==> config.mk <==
export PLATFORM = asap7
export DESIGN_NAME = mul_div_unit
export DESIGN_NICKNAME = d
export VERILOG_FILES = /design/src/rtl/mul_div_unit.sv
export SDC_FILE = /design/constraint.sdc
export NUM_CORES = 1
export LEC_CHECK = 0
export ABC_AREA = 1
export BUFFER_PORTS_ARGS = -buffer_cell BUFx2_ASAP7_75t_R
export CORE_ASPECT_RATIO = 0.5
export CORE_MARGIN = 1
export CORE_UTILIZATION = 45
export CORNER = WC
export DETAILED_ROUTE_END_ITERATION = 6
export PLACE_DENSITY = 0.65
export SYNTH_ARGS = -nofsm -noshare
export SYNTH_HDL_FRONTEND = slang
export SYNTH_SLANG_ARGS = --single-unit
==> constraint.sdc <==
# times in ps, capacitances in fF
create_clock -name clk -period 1235 [get_ports clk]
set_input_delay 61.75 -clock clk [delete_from_list [all_inputs] [get_ports clk]]
set_output_delay 61.75 -clock clk [all_outputs]
set_load 2 [all_outputs]
==> src/rtl/mul_div_unit.sv <==
// Multi-cycle HI/LO multiply/divide unit: radix-2 shift-add multiply and restoring divide,
// WIDTH iterations plus one sign-fix cycle, with direct HI/LO writes while idle.
module mul_div_unit #(
    parameter int unsigned WIDTH = 32,
    parameter int unsigned CNT_W = 6
) (
    input  logic             clk,
    input  logic             reset,
    input  logic             start,
    input  logic [1:0]       md_ctrl,
    input  logic [WIDTH-1:0] srca,
    input  logic [WIDTH-1:0] srcb,
    input  logic [1:0]       hilo_we,
    input  logic [WIDTH-1:0] wdata,
    output logic             busy,
    output logic             done,
    output logic [WIDTH-1:0] hi,
    output logic [WIDTH-1:0] lo
);

    typedef enum logic [1:0] {StIdle, StCalc, StFix} state_e;

    state_e             state_q, state_d;
    logic [CNT_W-1:0]   cnt_q, cnt_d;
    logic [WIDTH-1:0]   m_q, m_d;
    logic [2*WIDTH-1:0] p_q, p_d;
    logic               is_div_q, is_div_d;
    logic               div_zero_q, div_zero_d;
    logic               neg_q, neg_d;
    logic               rem_neg_q, rem_neg_d;
    logic [WIDTH-1:0]   hi_q, hi_d;
    logic [WIDTH-1:0]   lo_q, lo_d;
    logic               busy_q;
    logic               done_q, done_d;

    logic               is_signed;
    logic               a_neg, b_neg;
    logic [WIDTH-1:0]   a_mag, b_mag;
    logic [WIDTH:0]     mul_sum;
    logic [WIDTH:0]     div_sh;
    logic [WIDTH:0]     div_diff;
    logic [2*WIDTH-1:0] prod_fix;
    logic [WIDTH-1:0]   quo_fix;
    logic [WIDTH-1:0]   rem_fix;

    always_comb begin
        is_signed = ~md_ctrl[0];
        a_neg     = is_signed & srca[WIDTH-1];
        b_neg     = is_signed & srcb[WIDTH-1];
        a_mag     = a_neg ? -srca : srca;
        b_mag     = b_neg ? -srcb : srcb;

        // Multiply: p holds {partial product high, remaining multiplier bits}.
        mul_sum  = {1'b0, p_q[2*WIDTH-1:WIDTH]} + {1'b0, (p_q[0] ? m_q : '0)};
        // Divide: p holds {partial remainder, dividend bits shifting into quotient bits}.
        div_sh   = {p_q[2*WIDTH-1:WIDTH], p_q[WIDTH-1]};
        div_diff = div_sh - {1'b0, m_q};

        prod_fix = neg_q ? -p_q : p_q;
        quo_fix  = neg_q ? -p_q[WIDTH-1:0] : p_q[WIDTH-1:0];
        rem_fix  = rem_neg_q ? -p_q[2*WIDTH-1:WIDTH] : p_q[2*WIDTH-1:WIDTH];
    end

    always_comb begin
        state_d    = state_q;
        cnt_d      = cnt_q;
        m_d        = m_q;
        p_d        = p_q;
        is_div_d   = is_div_q;
        div_zero_d = div_zero_q;
        neg_d      = neg_q;
        rem_neg_d  = rem_neg_q;
        hi_d       = hi_q;
        lo_d       = lo_q;
        done_d     = 1'b0;

        unique case (state_q)
            StIdle: begin
                if (hilo_we[1]) hi_d = wdata;
                if (hilo_we[0]) lo_d = wdata;
                if (start) begin
                    state_d    = StCalc;
                    cnt_d      = '0;
                    is_div_d   = md_ctrl[1];
                    div_zero_d = (srcb == '0);
                    neg_d      = a_neg ^ b_neg;
                    rem_neg_d  = a_neg;
                    if (md_ctrl[1]) begin
                        m_d = b_mag;
                        p_d = {{WIDTH{1'b0}}, a_mag};
                    end else begin
                        m_d = a_mag;
                        p_d = {{WIDTH{1'b0}}, b_mag};
                    end
                end
            end
            StCalc: begin
                cnt_d = cnt_q + CNT_W'(1);
                if (is_div_q) begin
                    if (!div_diff[WIDTH]) begin
                        p_d = {div_diff[WIDTH-1:0], p_q[WIDTH-2:0], 1'b1};
                    end else begin
                        p_d = {div_sh[WIDTH-1:0], p_q[WIDTH-2:0], 1'b0};
                    end
                end else begin
                    p_d = {mul_sum, p_q[WIDTH-1:1]};
                end
                if (cnt_q == CNT_W'(WIDTH - 1)) state_d = StFix;
            end
            StFix: begin
                state_d = StIdle;
                done_d  = 1'b1;
                if (is_div_q) begin
                    // Zero divisor leaves the dividend magnitude as remainder, so rem_fix == srca.
                    lo_d = div_zero_q ? '1 : quo_fix;
                    hi_d = rem_fix;
                end else begin
                    {hi_d, lo_d} = prod_fix;
                end
            end
            default: state_d = StIdle;
        endcase
    end

    always_ff @(posedge clk) begin
        if (reset) begin
            state_q    <= StIdle;
            cnt_q      <= '0;
            m_q        <= '0;
            p_q        <= '0;
            is_div_q   <= 1'b0;
            div_zero_q <= 1'b0;
            neg_q      <= 1'b0;
            rem_neg_q  <= 1'b0;
            hi_q       <= '0;
            lo_q       <= '0;
            busy_q     <= 1'b0;
            done_q     <= 1'b0;
        end else begin
            state_q    <= state_d;
            cnt_q      <= cnt_d;
            m_q        <= m_d;
            p_q        <= p_d;
            is_div_q   <= is_div_d;
            div_zero_q <= div_zero_d;
            neg_q      <= neg_d;
            rem_neg_q  <= rem_neg_d;
            hi_q       <= hi_d;
            lo_q       <= lo_d;
            busy_q     <= (state_d != StIdle);
            done_q     <= done_d;
        end
    end

    assign busy = busy_q;
    assign done = done_q;
    assign hi   = hi_q;
    assign lo   = lo_q;

endmodule

==> flow_metrics.tcl, run 1 <==
set metrics [dict create \
    cts_max_path_buffers 2 \
    layout.nets 3001 \
    grt_overflow 0 \
    die_h_um 20.4 \
    initial_utilization_pct 45.8 \
    grt_pass1_wl_um 13300 \
    drv_slew 0 \
    cts_tree "done" \
    synthCells 2833 \
    path_clk_slew_ps 23 \
    gp_congestion 0.680 \
    wl_per_cell_um 3.03 \
    clock_sinks 174 \
    dr.pass1.iters 4 \
    hold_violations 0 \
    drt_iter0_markers 512 \
    relSlewSlack_pct 13.7 \
    status "finished clean" \
    cp.required_ps 1323 \
    placed_cells 3043 \
    synth_area_um2 303 \
    via_count 25800 \
    ff2ff_setup_slack_ps 410 \
    vias_per_cell 8.38 \
    antennaDiodeCount 0 \
    synth_cell_type_count 39 \
    hpwl_um 7610 \
    yosys_register_bits 174 \
    drc_errors 0 \
    core.rowCount 67 \
    clockRootBuffer "BUFx8" \
    cts_buffers 17 \
    wirelength_um 9320 \
    grt_use_total_pct 14.0 \
    io_buffers 168 \
    worstSetupEndpointType "register" \
    syn_avg_cell_area_um2 0.107 \
    path_class "register to register" \
    synth_area_leaders "DFFHQNx1 17%, NAND2x1 10%, OAI21x1 9.2%" \
    placeableCoreArea_um2 663 \
    vdd_drop_max_mv 1.33 \
    ios 169 \
    holdCritPathClass "input pin to register" \
    grt_pass1_vias 22100 \
    syn2layout_area_growth_pct 5.11 \
    max-cap-violations 0 \
    worstSkewPairLatency_ps 124 \
    skew_ps 13.9 \
    seq_area_frac_synth_pct 16.7 \
    worst-path-max-fanout 28 \
    start_kind "register" \
    ys_warn_count 1 \
    yosys.area.top_type "DFFHQNx1" \
    die_w_um 38.7 \
    tightest_slew_ps 276 \
    min_period_ps 825 \
    dieArea_um2 789 \
    timing.final.crit_share_pct 66.8 \
    nFillCells 3619 \
    max_freq_mhz 1210 \
    drive_gt1_share_pct 25.1 \
    synth.top_cell.area_share_pct 16.7 \
    cts_setup_buffers 0 \
    leakage_nw 4040 \
    cp.arrival_ps 913 \
    fin_setup_tns_ps 0 \
    stdcell_count 3076 \
    cts-htree-levels 4 \
    grt_max_degree 68 \
    ant_nets 0 \
    rsz0062_at_grt "false" \
    setup_viol 0 \
    syn_nets 2938 \
    power.density_nw_per_um2 1790 \
]
-- cell families after synthesis --
kind of cell	Yosys count	share of synthesized area (%)
xor+xnor	176	9.30
buf+inv	527	9.52
compound gates	945	33.7
fa+ha+maj	5	0.264
flops	174	16.7
simple gates	1006	30.5
-- per-layer routing --
metal / vias to the layer above / global-route usage [%] / wire, µm
M1: 9404 / - / -
M2: 14200 / 34.0 / 3560
M3: 1949 / 26.1 / 4160
M4: 256 / 5.44 / 1310
M5: 6 / 2.65 / 296
M6: 0 / 0 / 1
M7: - / 0 / 0
-- Yosys cell counts, drive strengths merged --
cell	instances
OR4	5
AO21	272
BUF	151
OA211	6
AOI22	12
OA22	4
NAND3	31
OA21	132
OAI22	25
OAI21	239
NOR3	13
NOR2	297
OR3	49
FA	2
INV	376
AND2	139
AOI211	5
AND4	25
XOR2	139
AOI21	203
DFFHQN	174
AND5	2
OR5	1
AO22	35
XNOR2	37
AO32	12
OR2	7
MAJ	3
NAND2	358
AND3	79
-- timing repair --
item                                   in CTS  in global routing
gates resized for setup                     0                  0
endpoints found under the hold margin       2                  0
hold buffers                                2                  0
-- path summary, 6_finish.rpt --
| check | start | endpoint | cells after the start |
|---|---|---|---|
| hold reg to reg | lo[24] | lo[24] | 2 |
| setup / recovery | p_q[31] | p_q[57] | 14 |
| hold / removal | wdata[5] | lo[5] | 4 |
| setup reg to reg | p_q[31] | p_q[57] | 14 |
-- through the flow --
step,util (%),hold slack (ps),power (W),instance area (µm²),setup slack [ps]
floorplan,-,74.9,0.000369,303,628
global placement,46.8,97.3,0.000410,311,431
detailed placement,46.8,97.9,0.000410,311,434
CTS,48.1,4.79,0.000567,319,430
global route,48.1,4.56,0.000584,319,395
finish,48.1,8.03,0.000571,319,410
-- layout by cell type (no fill, tap or decap), drive strengths merged, types with 4 or more instances in the layout --
cell,instances
AND2,139
AND3,79
AND4,25
AO21,272
AO22,35
AO32,12
AOI21,203
AOI211,5
AOI22,12
BUF,217
DFFHQN,174
INV,382
NAND2,358
NAND3,31
NOR2,297
NOR3,13
OA21,132
OA211,6
OA22,4
OAI21,239
OAI22,25
OR2,7
OR3,49
OR4,5
XNOR2,37
XOR2,139
-- final cells by class --
class                           count  area (µm²)  area share (%)
Clock buffer                       22        6.71            2.10
Inverter                          376        16.8            5.27
Multi-Input combinational cell   2132         224            70.2
Sequential cell                   174        50.8            15.9
Tap cell                          168        4.90            1.54
Timing Repair Buffer              195        14.3            4.49
Clock inverter                      9        1.60           0.503
-- critical path, cell delays in order, from the launching register on --
cell	delay, ps
DFFHQNx1	109
NAND2x1	47
INVx1	31
FAx1	83
OAI21x1	47
AOI21x1	34
NAND2x1	24
AOI21x1	33
OAI21x1	32
NAND3x1	36
NAND2x2	69
BUFx2	120
NAND2x1	62
AOI21x1	28
OAI21x1	20
-- state kept, by name, indices dropped and copies added, names as in the netlist --
name / cells
p_q: 64
hi: 32
lo: 32
m_q: 32
cnt_q: 6
state_q: 2
busy: 1
div_zero_q: 1
done: 1
is_div_q: 1
neg_q: 1
rem_neg_q: 1
-- power breakdown --
group / internal [W] / switching, W
clock network: 0.0000959 / 0.0000642
logic: 0.000103 / 0.000143
registers: 0.000145 / 0.0000157
(Power assumes the default switching activity.)
==> inputs of run 2 (changes only) <==
clock period = 850 ps   (was 1235 ps; I/O delays follow)
==> flow_metrics.tcl, run 2 (synthesized netlist as in run 1, its figures left out) <==
set metrics [dict create \
    ctsHoldBuffers 14 \
    clockPowerShare_pct 27.3 \
    post_cts_resized 0 \
    wl_per_cell_um 2.94 \
    setup_viol 0 \
    status "finished clean" \
    regArea_um2 50.8 \
    timing.final.crit_share_pct 83.1 \
    grt_use_total_pct 13.6 \
    p_sw_w 0.000330 \
    path_clk_slew_ps 26 \
    ant_nets 0 \
    clockRootBuffer "BUFx8" \
    clock_sinks 174 \
    cp.required_ps 941 \
    worstSkewPairLatency_ps 126 \
    dieArea_um2 789 \
    worst_path_largest_cell_delay_ps 111 \
    seq_power_share_pct 28.6 \
    final_cell_mix "355 x INVx1, 351 x NAND2x1, 292 x NOR2x1" \
    power.internal_w 0.000479 \
    worstSetupEndpointType "register" \
    relSlewSlack_pct 16.4 \
    tightest_slew_ps 267 \
    via_count 25600 \
    cts-htree-levels 4 \
    gp_congestion 0.643 \
    leakage_nw 4070 \
    worst-path-max-fanout 21 \
    drv_slew 0 \
    rsz0062_at_grt "false" \
    vdd_drop_max_mv 1.51 \
    wirelength_um 9120 \
    io_buffers 168 \
    initial_utilization_pct 45.8 \
    skew_ps 18.3 \
    power.density_nw_per_um2 2530 \
    syn2layout_area_growth_pct 6.07 \
    path_class "register to register" \
    pwr-share-comb_pct 44.1 \
    cts_setup_buffers 0 \
    top_register "p_q" \
    grt_overflow 0 \
    antennaDiodeCount 0 \
    holdCritPathClass "input pin to register" \
    ios 169 \
    drive_gt1_share_pct 25.9 \
    max_freq_mhz 1420 \
    max-cap-violations 0 \
    largest_register_ff_count 64 \
    vias_per_cell 8.25 \
    grt_pass1_vias 22200 \
    hpwl_um 7440 \
    grt_pass1_wl_um 13100 \
    cts_max_path_buffers 2 \
    p_sw_share_pct 40.6 \
    cp.arrival_ps 797 \
    fin_setup_tns_ps 0 \
    drt_iter0_markers 434 \
    cpMaxStageDelayCell "DFFHQNx1" \
    dr.pass1.iters 4 \
    die_h_um 20.4 \
    final_common_cell "INVx1" \
    placeableCoreArea_um2 663 \
    min_period_ps 706 \
    layout.nets 3031 \
    crit_chain "NAND2x1 -> INVx1 -> FAx1 -> OAI21x1 -> AOI21x1 -> NAND2x1 -> AOI21x1 -> OAI21x1 -> NAND3x1 -> NAND2x2 -> BUFx3 -> NAND3x1 -> AOI21x1 -> OAI21x1" \
    core.rowCount 67 \
    nFillCells 3630 \
    cts_tree "done" \
    die_w_um 38.7 \
    start_kind "register" \
    multiInputGateArea_um2 224 \
    post-route-util_pct 48.5 \
    drc_errors 0 \
    grt_max_degree 52 \
    hold_violations 0 \
    cts_buffers 17 \
]
run 2: cell types whose count changed in the layout (fill, tap and decap cells not counted), moves of 2 or more:
cell          delta
CKINVDCx8        +4
CKINVDCx6p67     +2
BUFx2           +22
BUFx5            +2
CKINVDCx5p33     -2
BUFx10           -2
BUFx3            +7
INVx6            -2
BUFx24           -2
run 2: per-layer routing:
layer	up-vias	wire length (µm)	track usage (%)
M1	9465	-	-
M2	14100	3570	33.4
M3	1849	4140	26.0
M4	223	1190	5.01
M5	4	218	1.99
M6	0	4	0
M7	-	0	0
run 2: final cells by class:
type / count / share of cell area, %
clock inverters: 15 / 1.12
flip-flops and latches: 174 / 15.8
repair buffers: 225 / 5.17
inverters: 376 / 5.22
multi-input cells: 2132 / 69.5
well taps: 168 / 1.52
clock buffers: 17 / 1.65
run 2: critical path: cells and delay by family, from the launching register on:
kind | cells | cell delay [ps]
compound gates | 6 | 188
fa+ha+maj | 1 | 83
buf+inv | 2 | 98
flops | 1 | 111
simple gates | 5 | 182
run 2: stage by stage:
| stage | area, µm² | setup slack (ps) | power [W] | hold slack [ps] | instances |
|---|---|---|---|---|---|
| floorplan | 303 | 243 | 0.000535 | 55.7 | 2833 |
| global placement | 312 | 170 | 0.000589 | 90.5 | 3061 |
| detailed placement | 312 | 161 | 0.000590 | 91.5 | 3061 |
| CTS | 322 | 157 | 0.000807 | 0.996 | 3107 |
| global route | 322 | 120 | 0.000832 | 2.13 | 3107 |
| finish | 322 | 144 | 0.000813 | 4.25 | 3107 |
run 2: power groups by stage:
stage               Sequential, W  Clock, W  Combinational (W)
detailed placement       0.000238         0           0.000353
floorplan                0.000227         0           0.000308
global route             0.000233  0.000228           0.000372
finish                   0.000232  0.000222           0.000359
CTS                      0.000232  0.000221           0.000354
global placement         0.000238         0           0.000351
run 2: worst paths after layout:
check | end | cells after the start | slack, ps | from
setup / recovery | p_q[61] | 14 | 144 | p_q[31]
hold / removal | p_q[10] | 4 | 4 | srca[10]
setup reg to reg | p_q[61] | 14 | 144 | p_q[31]
hold reg to reg | lo[26] | 2 | 98 | lo[26]
==> inputs of run 3 (changes only) <==
ABC_AREA = 0   (was 1)
PLACE_DENSITY = 0.68   (was 0.65)
clock period = 600 ps   (was 850 ps; I/O delays follow)
==> flow_metrics.tcl, run 3 <==
set metrics [dict create \
    ys_async_sr_fraction_pct 0 \
    clock_sinks 174 \
    leakage_nw 4620 \
    dieArea_um2 731 \
    die_h_um 19.6 \
    hold_violations 0 \
    worst_path_largest_cell_delay_ps 120 \
    grt_pass1_vias 21700 \
    cts_tree "done" \
    synth.most_common_cell "XNOR2x2" \
    grt_overflow 0 \
    wl_per_cell_um 2.86 \
    initial_utilization_pct 45.9 \
    syn_avg_cell_area_um2 0.115 \
    setup_slack_ps -84.0 \
    cts_max_path_buffers 2 \
    netlist_top_cells_count "227 x XNOR2x2, 222 x BUFx2, 204 x AO21x1, 204 x INVx1, 174 x DFFHQNx1" \
    synth.top_cell.area_share_pct 18.2 \
    ys_warn_count 1 \
    start_kind "register" \
    ant_nets 0 \
    synth_cell_type_count 43 \
    drt_iter0_markers 732 \
    wl_m2_um 3100 \
    syn2layout_area_growth_pct 17.8 \
    cp.arrival_ps 778 \
    rsz0062_at_grt "true" \
    path_clk_slew_ps 22 \
    vias_per_cell 8.41 \
    syn_nets 2532 \
    yosys_register_bits 174 \
    relSlewSlack_pct 21.9 \
    worstSetupEndpointType "register" \
    cts-htree-levels 4 \
    gp_congestion 0.635 \
    cp.required_ps 694 \
    tightest_slew_ps 250 \
    placeableCoreArea_um2 608 \
    synthCells 2427 \
    wl_m3_um 3870 \
    holdCritPathClass "input pin to register" \
    drv_slew 0 \
    min_period_ps 684 \
    cpMaxStageDelayCell "DFFHQNx3" \
    worst-path-max-fanout 5 \
    grt_pass1_wl_um 12500 \
    synth_area_leaders "DFFHQNx1 18%, XNOR2x2 13%, AO21x1 6.4%" \
    synth_area_um2 279 \
    dr.pass1.iters 5 \
    max-cap-violations 0 \
    clockRootBuffer "BUFx8" \
    yosys.area.top_type "DFFHQNx1" \
    drive_gt1_share_pct 53.3 \
    antennaDiodeCount 0 \
    cts_buffers 17 \
    path_buf_inv 1 \
    grt_use_total_pct 13.8 \
    post-route-util_pct 54.1 \
    stdcell_count 3047 \
    top_register "p_q" \
    core.rowCount 64 \
    placed_cells 2943 \
    io_buffers 168 \
    timing.final.crit_share_pct 114 \
    worstSkewPairLatency_ps 122 \
    ios 169 \
    grt_max_degree 74 \
    seq_area_frac_synth_pct 18.2 \
    path_class "register to register" \
    place_worst_setup_slack_ps -67.4 \
    die_w_um 37.2 \
    final_cell_mix "547 x BUFx2, 227 x XNOR2x2, 201 x AO21x1" \
    hpwl_um 6880 \
    drc_errors 0 \
    vdd_drop_max_mv 2.66 \
    final_common_cell "BUFx2" \
    via_count 25600 \
    fin_setup_tns_ps -3453 \
    max_freq_mhz 1460 \
    wirelength_um 8700 \
    wl_m4_um 1490 \
    path_delay_family "compound AO/OA/AOI/OAI gates" \
    total_power_w 0.00109 \
    crit_chain "OR3x1 -> FAx1 -> INVx1 -> AO21x1 -> AO221x1 -> AO31x2 -> AO211x2 -> AO21x2 -> OA31x2 -> OA21x2 -> OA33x2 -> OAI21x1" \
    power.density_nw_per_um2 3300 \
    layout.nets 2979 \
    status "finished with violations" \
    largest_register_ff_count 64 \
    synth_flop_cell "DFFHQNx1" \
    setup_viol 71 \
    skew_ps 11.9 \
    violations "negative setup slack" \
]
-- run 3: cell count changes in the layout (fill, tap and decap cells not counted), moves of 65 or more --
cell / before / now
OR2x2: 7 / 72
XOR2x2: 139 / 26
OA211x2: 6 / 114
INVx1: 355 / 199
OAI21x1: 239 / 34
NAND2x1: 351 / 154
BUFx2: 213 / 547
AOI21x1: 203 / 35
XNOR2x2: 37 / 227
AO21x1: 272 / 201
NOR2x1: 292 / 112
-- run 3: path summary, 6_finish.rpt --
kind	from	slack, ps	to	cells after the start
max	p_q[0]	-84	p_q[63]	12
min	srca[3]	7	m_q[3]	4
max reg2reg	p_q[0]	-84	p_q[63]	12
min reg2reg	cnt_q[5]	100	state_q[1]	1
-- run 3: routing by layer --
metal	GRT usage, %	part of all wire, %	vias to the layer above
M1	-	-	9414
M2	33.2	36	13800
M3	25.8	45	2216
M4	6.13	17	240
M5	2.41	2.7	10
M6	0	0.11	0
M7	0	0	-
-- run 3: worst min-delay path, stage by stage --
cell and delay, ps:
BUFx2 24, XNOR2x2 35, OA211x2 39, AOI211x1 15
-- run 3: report_power, final --
part / switching [W] / leakage (nW) / total [W] / internal (W)
logic: 0.000220 / 4000 / 0.000466 / 0.000243
clock network: 0.000133 / 147 / 0.000306 / 0.000172
registers: 0.0000173 / 478 / 0.000314 / 0.000296
-- run 3: what timing repair did --
item,CTS,global route
endpoints found under the setup margin,66,76
gates resized for setup,37,19
gates cloned,3,0
setup buffers,12,11
hold buffers,47,0
endpoints found under the hold margin,66,0
pin swaps,12,6
-- run 3: through the flow --
step	hold WS [ps]	instance area (µm²)
6_report	6.96	329
2_1_floorplan	79.0	282
5_1_grt	2.33	329
3_5_place_dp	74.1	314
4_1_cts	0.902	328
3_3_place_gp	75.1	314
-- run 3: cells by family (layout without fill, tap and decap cells) --
family / count (synthesis) / count (layout) / synth area share, %
compound gates: 728 / 728 / 30.3
simple gates: 802 / 802 / 26.0
fa+ha+maj: 34 / 34 / 1.65
buf+inv: 434 / 893 / 9.26
flops: 174 / 174 / 18.2
xor+xnor: 255 / 255 / 14.6
-- run 3: cell type report --
class,count,area (µm²)
fillers,3191,279
multi-input cells,1819,204
repair buffers,658,52.2
flip-flops and latches,174,50.8
inverters,204,9.00
clock buffers,20,5.83
well taps,161,4.69
clock inverters,11,2.14
